--- config.mk ---
export PLATFORM = ihp-sg13g2
export DESIGN_NAME = serial_alu_seq
export DESIGN_NICKNAME = d
export VERILOG_FILES = /design/src/rtl/rv523_alu_pkg.sv /design/src/rtl/serial_alu_slice.sv /design/src/rtl/serial_alu_seq.sv
export SDC_FILE = /design/constraint.sdc
export NUM_CORES = 1
export LEC_CHECK = 0
export ABC_CLOCK_PERIOD_IN_PS = 1400
export BUFFER_PORTS_ARGS = -buffer_cell sg13g2_buf_4
export CORE_MARGIN = 35
export CORE_UTILIZATION = 55
export CTS_BUF_LIST = sg13g2_buf_4
export DETAILED_ROUTE_END_ITERATION = 7
export PLACE_DENSITY = 0.81
export SLEW_MARGIN = 20
export SYNTH_ARGS = -nofsm -noshare
export SYNTH_HDL_FRONTEND = slang
export SYNTH_SLANG_ARGS = --single-unit
--- constraint.sdc ---
create_clock -name clk -period 1.4 [get_ports clk]
set_input_delay 0.28 -clock clk [delete_from_list [all_inputs] [get_ports clk]]
set_output_delay 0.28 -clock clk [all_outputs]
set_load 0.05 [all_outputs]
--- src/rtl/rv523_alu_pkg.sv ---
// Shared definitions for the RV523 bit-serial ALU: operation codes and sequencer states.
package rv523_alu_pkg;

  typedef enum logic [1:0] {
    OP_ADD = 2'b00,
    OP_SUB = 2'b01,
    OP_AND = 2'b10,
    OP_XOR = 2'b11
  } alu_op_e;

  typedef enum logic [1:0] {
    IDLE = 2'b00,
    RUN  = 2'b01,
    DONE = 2'b10
  } state_e;

  // ADD and SUB propagate a carry; the logic ops do not.
  function automatic logic op_is_arith(alu_op_e op);
    return (op == OP_ADD) || (op == OP_SUB);
  endfunction

endpackage

--- src/rtl/serial_alu_slice.sv ---
// One-bit combinational ALU slice. Written as a NAND network so the later
// mapping onto NAND library cells is a direct translation.
module serial_alu_slice
  import rv523_alu_pkg::*;
(
  input  logic    a_i,
  input  logic    b_i,
  input  logic    c_i,
  input  alu_op_e op_i,
  output logic    s_o,
  output logic    c_o
);

  logic n_ab, x_ab, n_xc, sum;

  // a^b and a^b^c as four-NAND XORs that share their first gate
  assign n_ab = ~(a_i & b_i);
  assign x_ab = ~(~(a_i & n_ab) & ~(b_i & n_ab));
  assign n_xc = ~(x_ab & c_i);
  assign sum  = ~(~(x_ab & n_xc) & ~(c_i & n_xc));

  // majority(a,b,c) = ab | (a^b)c, reusing both shared NANDs
  assign c_o  = ~(n_ab & n_xc);

  // Result bit selected by operation
  always_comb begin
    s_o = sum;
    unique case (op_i)
      OP_ADD, OP_SUB: s_o = sum;
      OP_AND:         s_o = ~n_ab;
      OP_XOR:         s_o = x_ab;
      default:        s_o = sum;
    endcase
  end

endmodule

--- src/rtl/serial_alu_seq.sv ---
// Bit-serial ALU sequencer: latches two operands, streams them LSB-first through
// a single slice one bit per clock, and presents the result with a done pulse.
module serial_alu_seq
  import rv523_alu_pkg::*;
#(
  parameter int WIDTH = 32
) (
  input  logic             clk,
  input  logic             rst_n,
  input  logic             start,
  input  logic [1:0]       op,
  input  logic [WIDTH-1:0] a,
  input  logic [WIDTH-1:0] b,
  output logic             busy,
  output logic             done,
  output logic [WIDTH-1:0] result,
  output logic             carry_out
);

  localparam int CNT_W = $clog2(WIDTH);
  localparam logic [CNT_W-1:0] CNT_LAST = CNT_W'(WIDTH - 1);

  state_e           state_q, state_d;
  alu_op_e          op_q, op_d;
  logic [CNT_W-1:0] cnt_q, cnt_d;
  logic [WIDTH-1:0] sh_a_q, sh_a_d;
  logic [WIDTH-1:0] sh_b_q, sh_b_d;
  // Only WIDTH-1 bits are stored: the final slice bit goes straight into result.
  logic [WIDTH-2:0] sh_r_q, sh_r_d;
  logic             carry_q, carry_d;
  logic [WIDTH-1:0] result_q, result_d;
  logic             cout_q, cout_d;

  logic             s_bit, c_bit;
  logic [WIDTH-1:0] r_next;
  logic             accept;
  alu_op_e          op_in;

  assign op_in  = alu_op_e'(op);
  assign accept = start && ((state_q == IDLE) || (state_q == DONE));
  assign r_next = {s_bit, sh_r_q};

  serial_alu_slice u_slice (
    .a_i  (sh_a_q[0]),
    .b_i  (sh_b_q[0]),
    .c_i  (carry_q),
    .op_i (op_q),
    .s_o  (s_bit),
    .c_o  (c_bit)
  );

  // Next-state and datapath: load on accept, shift one bit per RUN cycle
  always_comb begin
    state_d  = state_q;
    op_d     = op_q;
    cnt_d    = cnt_q;
    sh_a_d   = sh_a_q;
    sh_b_d   = sh_b_q;
    sh_r_d   = sh_r_q;
    carry_d  = carry_q;
    result_d = result_q;
    cout_d   = cout_q;

    unique case (state_q)
      IDLE, DONE: begin
        state_d = IDLE;
        if (accept) begin
          state_d = RUN;
          op_d    = op_in;
          cnt_d   = '0;
          sh_a_d  = a;
          // Subtraction is a + ~b + 1: invert b here, seed the carry with 1
          sh_b_d  = (op_in == OP_SUB) ? ~b : b;
          carry_d = (op_in == OP_SUB);
        end
      end
      RUN: begin
        sh_a_d  = sh_a_q >> 1;
        sh_b_d  = sh_b_q >> 1;
        sh_r_d  = r_next[WIDTH-1:1];
        carry_d = op_is_arith(op_q) ? c_bit : 1'b0;
        if (cnt_q == CNT_LAST) begin
          state_d  = DONE;
          result_d = r_next;
          cout_d   = op_is_arith(op_q) ? c_bit : 1'b0;
        end else begin
          cnt_d = cnt_q + 1'b1;
        end
      end
      default: state_d = IDLE;
    endcase
  end

  // State and datapath registers; reset aborts any operation in flight
  always_ff @(posedge clk or negedge rst_n) begin
    if (!rst_n) begin
      state_q  <= IDLE;
      op_q     <= OP_ADD;
      cnt_q    <= '0;
      sh_a_q   <= '0;
      sh_b_q   <= '0;
      sh_r_q   <= '0;
      carry_q  <= 1'b0;
      result_q <= '0;
      cout_q   <= 1'b0;
    end else begin
      state_q  <= state_d;
      op_q     <= op_d;
      cnt_q    <= cnt_d;
      sh_a_q   <= sh_a_d;
      sh_b_q   <= sh_b_d;
      sh_r_q   <= sh_r_d;
      carry_q  <= carry_d;
      result_q <= result_d;
      cout_q   <= cout_d;
    end
  end

  assign busy      = (state_q == RUN);
  assign done      = (state_q == DONE);
  assign result    = result_q;
  assign carry_out = cout_q;

endmodule

==> flow_summary.json, run 1 <==
{
  "synth_top_area_cell": "dfrbpq_1",
  "postCtsSetupBuffers": 0,
  "die_area_um2": 44100,
  "worst_pin_slew_ns": 0.334,
  "worstPathRequired_ns": 1.65,
  "synth_nets": 547,
  "drt-metal2-wl_um": 10700,
  "yosysTopAreaCellShare": 0.627,
  "switching_share": 0.253,
  "critPathMaxStageDelay_ns": 0.31,
  "fp.dieW_um": 210,
  "max_clock_freq_mhz": 758,
  "crit_chain": "nand3_1 > nor3_2 > buf_2 > mux2_1",
  "dp_hpwl_um": 15700,
  "syn_area_per_cell_um2": 22.6,
  "worstSetupPathType": "flop to flop",
  "p_per_area_nw_per_um2": 1110,
  "tapCellCount": 0,
  "worstPathMaxFanout": 8,
  "grt_max_degree": 17,
  "arrival_ns": 1.57,
  "wl_metal4_um": 331,
  "cp-startpoint": "cnt_q[3]$_DFFE_PN0P_",
  "wire_per_inst_um": 29.9,
  "io_buffer_count": 103,
  "fin_total_pwr_mw": 14.6,
  "setup_viol": 0,
  "cts-root-buf": "buf_4",
  "slew-limit-headroom": 0.867,
  "end_kind": "flop",
  "syn_area_um2": 10800,
  "rsz0062_at_grt": "false",
  "slowest_stage": "nor3_2",
  "intPower_mw": 10.9,
  "min_from": "a[31]",
  "ys_seq_area_frac": 0.627,
  "yosysWarnings": 1,
  "hold_viol_final": 0,
  "violations": "max-fanout violations",
  "worstSetupStartpointType": "flop",
  "synth_flop_cell": "dfrbpq_1",
  "clkLatencyLatePin_ns": 0.38,
  "drt_iter0_drc": 212,
  "ir_drop_mv": 11.1,
  "drive_above_1_share": 0.257,
  "synth_area_leaders": "dfrbpq_1 (63%), mux2_1 (9.9%), a22oi_1 (6.5%), nand2_1 (4.6%), xnor2_1 (4.2%)",
  "grt_antenna_before_repair": 0,
  "wl_metal3_um": 9150,
  "drtPass1Iterations": 4,
  "syn_inst": 478,
  "fp.dieH_um": 210,
  "cts.clk_slew.worst_paths_ns": 0.04,
  "min_period_ns": 1.32,
  "cts_num_sinks": 138,
  "fin_worst_skew_ns": 0.0164,
  "ios": 104,
  "drc": 0,
  "synth_common_cells": "dfrbpq_1 (138), nand2_1 (69), a22oi_1 (65)",
  "yosysMostFrequentCell": "dfrbpq_1",
  "tritoncts": "built",
  "grt_overflow_total": 0,
  "hold_slack_ns": 0.101,
  "hp-class": "input port to flop",
  "synth_cell_type_count": 27,
  "gp_congestion": 0.546,
  "synthToLayoutAreaGrowth_pct": 22.0,
  "track_usage": 0.0610,
  "post-route-period-util": 0.942,
  "reg2reg_from": "cnt_q[3]$_DFFE_PN0P_",
  "power_frac_comb": 0.253,
  "power_frac_clock": 0.158,
  "antennaDiodeCount": 0,
  "drv_fanout": 1,
  "vias": 4079,
  "p_seq_frac": 0.589,
  "fin_setup_tns_ns": 0,
  "start_util": 0.567,
  "numCtsBuffers": 49,
  "p_sw_mw": 3.70,
  "p_leak_nw": 473,
  "grt_pass1_vias": 4483,
  "nets": 738,
  "grt_first_pass_wirelength_um": 31200,
  "cts_buffer_depth": 3,
  "placementRows": 36,
  "htree_num_levels": 5,
  "wirelength_um": 20200,
  "drv_slew": 0,
  "antenna_left": 0,
  "viasPerCell": 6.03,
  "drv_cap": 0,
  "fill_cells": 810,
  "status": "finished, violations left",
  "ys_seq_elements": 138,
  "fp.coreArea_um2": 19000
}
==> kinds of logic after synthesis <==
group / after synthesis / synth area share
XOR/XNOR: 35 / 0.0471
flip-flops: 138 / 0.627
AO/OA/AOI/OAI: 109 / 0.103
AND/OR/NAND/NOR: 92 / 0.0675
buffers and inverters: 40 / 0.0473
multiplexers: 64 / 0.109
==> sequential cells by signal, indices dropped and copies added, names as in the netlist <==
| signal | flops |
|---|---|
| cnt_q | 5 |
| carry_q | 1 |
| carry_out | 1 |
| state_q | 2 |
| op_q | 2 |
| sh_b_q | 32 |
| sh_a_q | 32 |
| sh_r_q | 31 |
| result | 32 |
==> placed cells by master, fill, tap and decap left out, types with 2 or more instances in the layout <==
cell type	count
o21ai_1	37
nor3_1	3
nor2_1	3
nor2b_1	2
nand2_1	69
buf_2	8
nand3_1	6
a21oi_1	6
buf_8	3
nand2b_1	3
a22oi_1	65
inv_1	14
mux2_1	59
buf_4	152
xor2_1	4
mux2_2	5
xnor2_1	31
buf_1	61
dfrbpq_1	138
==> per-stage QoR <==
| stage | setup slack, ns | instances | utilization | area [um^2] |
|---|---|---|---|---|
| finish | 0.0814 | 677 | 0.692 | 13200 |
| global route | 0.0150 | 677 | 0.692 | 13200 |
| CTS | 0.0536 | 677 | 0.692 | 13200 |
| detailed placement | 0.0838 | 618 | 0.652 | 12400 |
| global placement | 0.170 | 618 | 0.652 | 12400 |
| floorplan | 0.432 | 478 | - | 10800 |
==> worst max-delay path, delay by kind of cell, from the launching register on <==
kind                   cells  cell delay, ns
and+or+nand+nor            2            0.53
DFF                        1            0.24
buffers and inverters      1            0.23
muxes                      1            0.19
==> worst paths after layout <==
kind	to	slack, ns	cells past startpoint
worst max-delay path	result[28]$_DFFE_PN0P_	0.08	4
max in group asynchronous	result[9]$_DFFE_PN0P_	0.82	3
worst min-delay path	sh_a_q[31]$_DFFE_PN0P_	0.10	3
min in group asynchronous	sh_b_q[4]$_DFFE_PN0P_	0.25	2
worst max register to register	result[28]$_DFFE_PN0P_	0.08	4
worst min register to register	sh_a_q[4]$_DFFE_PN0P_	0.29	2
==> area by class of cell <==
| cell class | count | area [um^2] | area share |
|---|---|---|---|
| clock inverter | 10 | 54.4 | 0.00414 |
| inverter | 5 | 32.7 | 0.00248 |
| multi-input combinational | 300 | 3520 | 0.268 |
| clock buffer | 49 | 711 | 0.0540 |
| sequential | 138 | 6760 | 0.514 |
| timing repair buffer | 175 | 2080 | 0.158 |
==> power by group through the flow <==
stage / clock network (mW) / logic, mW / registers, mW
after floorplan: 0 / 2.22 / 8.94
after global placement: 0 / 3.61 / 8.60
after detailed placement: 0 / 3.73 / 8.68
after CTS: 2.35 / 3.75 / 8.62
after global routing: 2.54 / 4.07 / 8.76
final: 2.32 / 3.70 / 8.61
==> per-layer routing <==
metal / vias to the layer above / share of wire / track usage
Metal5: - / 0 / 0
Metal4: 0 / 0.016 / 0
Metal3: 75 / 0.45 / 0.101
Metal2: 1800 / 0.53 / 0.147
Metal1: 2204 / - / -
==> timing repair <==
| item | CTS | global route |
|---|---|---|
| hold buffers | 0 | 0 |
| endpoints found under the setup margin | 0 | 1 |
| resized for setup | 0 | 1 |
| hold endpoints to repair | 0 | 0 |
Power figures use the tool's default switching activity.
==> run 2, diff against run 1 <==
--- a/config.mk
+++ b/config.mk
@@ -7,11 +7,14 @@
 export LEC_CHECK = 0
 export ABC_CLOCK_PERIOD_IN_PS = 1400
 export BUFFER_PORTS_ARGS = -buffer_cell sg13g2_buf_4
+export CAP_MARGIN = 40
 export CORE_MARGIN = 35
 export CORE_UTILIZATION = 55
 export CTS_BUF_LIST = sg13g2_buf_4
+export CTS_CLUSTER_SIZE = 6
 export DETAILED_ROUTE_END_ITERATION = 7
 export PLACE_DENSITY = 0.81
+export RECOVER_POWER = 25
 export SLEW_MARGIN = 20
 export SYNTH_ARGS = -nofsm -noshare
 export SYNTH_HDL_FRONTEND = slang
==> flow_summary.json, run 2 (synthesis results as in run 1) <==
{
  "fin_setup_tns_ns": 0,
  "viasPerCell": 6.04,
  "slowest_stage": "nor3_2",
  "grt_antenna_before_repair": 0,
  "power_frac_clock": 0.159,
  "end_kind": "flop",
  "fp.dieW_um": 210,
  "cts_num_sinks": 138,
  "grt_first_pass_wirelength_um": 31200,
  "track_usage": 0.0610,
  "switching_share": 0.253,
  "arrival_ns": 1.57,
  "die_area_um2": 44100,
  "worstPathRequired_ns": 1.65,
  "clkLatencyLatePin_ns": 0.38,
  "power_frac_comb": 0.253,
  "min_period_ns": 1.32,
  "setup_ws_ns": 0.0832,
  "cts_buffer_depth": 3,
  "ir_drop_mv": 11.1,
  "post-route-period-util": 0.941,
  "critPathMaxStageDelay_ns": 0.31,
  "hold_viol_final": 0,
  "fp.dieH_um": 210,
  "io_buffer_count": 103,
  "ios": 104,
  "nets": 738,
  "fill_cells": 813,
  "p_seq_frac": 0.589,
  "wirelength_um": 20200,
  "tritoncts": "built",
  "crit_chain": "nand3_1 > nor3_2 > buf_2 > mux2_1",
  "p_sw_mw": 3.70,
  "grt_overflow_total": 0,
  "drive_above_1_share": 0.253,
  "cts-root-buf": "buf_4",
  "p_leak_nw": 473,
  "cts.clk_slew.worst_paths_ns": 0.04,
  "dp_hpwl_um": 15700,
  "drtPass1Iterations": 4,
  "placementRows": 36,
  "grt_pass1_vias": 4483,
  "worst_pin_slew_ns": 0.337,
  "gp_congestion": 0.546,
  "violations": "max-fanout violations",
  "layout_commonest_cell": "buf_4",
  "antennaDiodeCount": 0,
  "drv_fanout": 1,
  "p_per_area_nw_per_um2": 1110,
  "max_clock_freq_mhz": 759,
  "dpl_worst_slack_ns": 0.0838,
  "fp.coreArea_um2": 19000,
  "worstSetupPathType": "flop to flop",
  "fin_worst_skew_ns": 0.0165,
  "drv_cap": 0,
  "setup_viol": 0,
  "rsz0062_at_grt": "false",
  "antenna_left": 0,
  "fin_area_um2": 13200,
  "start_util": 0.567,
  "seq_area_um2": 6760,
  "synthToLayoutAreaGrowth_pct": 21.9,
  "htree_num_levels": 5,
  "worstSetupStartpointType": "flop",
  "postPlaceCellArea_um2": 12400,
  "grt_max_degree": 17,
  "vias": 4088,
  "intPower_mw": 10.9,
  "layout_common_cells": "buf_4 (151), dfrbpq_1 (138), nand2_1 (69)",
  "multi_input_area_um2": 3520,
  "numCtsBuffers": 49,
  "hp-class": "input port to flop",
  "drv_slew": 0,
  "status": "finished, violations left",
  "slew-limit-headroom": 0.866,
  "drt_iter0_drc": 207,
  "tapCellCount": 0,
  "wire_per_inst_um": 29.8,
  "postCtsHoldBufs": 0,
  "drc": 0,
  "worstPathMaxFanout": 8
}
-- run 2: cell count changes in the layout (fill, tap and decap cells not counted) --
| cell | previous run | this run |
|---|---|---|
| buf_1 | 61 | 64 |
| buf_2 | 8 | 6 |
| buf_4 | 152 | 151 |
-- run 2: worst max-delay path, delay by kind of cell, from the launching register on --
kind | cells | cell delay, ns
buffers and inverters | 1 | 0.23
and+or+nand+nor | 2 | 0.53
muxes | 1 | 0.19
DFF | 1 | 0.24
-- run 2: per-layer routing --
metal	vias up	track usage	routed length [um]
Metal3	69	0.101	9160
Metal1	2207	-	-
Metal2	1812	0.147	10800
Metal5	-	0	0
Metal4	0	0	261
-- run 2: final cells by class --
cell class,count,share of cell area
sequential,138,0.514
inverter,5,0.00248
clock buffer,49,0.0541
timing repair buffer,175,0.157
multi-input combinational,300,0.268
clock inverter,10,0.00414
-- run 2: path summary, 6_finish.rpt --
path | depth (start not counted) | from | to | slack, ns
max reg2reg | 4 | cnt_q[3]$_DFFE_PN0P_ | result[28]$_DFFE_PN0P_ | 0.08
max | 4 | cnt_q[3]$_DFFE_PN0P_ | result[28]$_DFFE_PN0P_ | 0.08
max in group asynchronous | 3 | rst_n | sh_a_q[31]$_DFFE_PN0P_ | 0.67
min reg2reg | 2 | sh_a_q[4]$_DFFE_PN0P_ | sh_a_q[4]$_DFFE_PN0P_ | 0.29
min | 2 | op[1] | op_q[1]$_DFFE_PN0P_ | 0.10
min in group asynchronous | 2 | rst_n | sh_b_q[4]$_DFFE_PN0P_ | 0.34
-- run 2: what timing repair did --
item | CTS | global route
gates resized for setup | 0 | 1
setup buffers | 0 | 0
endpoints found under the setup margin | 0 | 1
-- run 2: power by group through the flow --
stage | clock [mW] | combinational (mW) | sequential [mW]
global route | 2.54 | 4.06 | 8.76
floorplan | 0 | 2.22 | 8.94
global placement | 0 | 3.61 | 8.60
finish | 2.32 | 3.70 | 8.61
detailed placement | 0 | 3.73 | 8.68
CTS | 2.35 | 3.75 | 8.62
-- run 2: metrics by stage --
step                      hold slack, ns  cells  total power, mW   util
final                              0.101    677             14.6  0.692
after global routing              0.0593    677             15.4  0.692
after CTS                         0.0923    677             14.7  0.692
after detailed placement           0.281    618             12.4  0.652
after global placement             0.279    618             12.2  0.652
after floorplan                    0.267    478             11.2      -
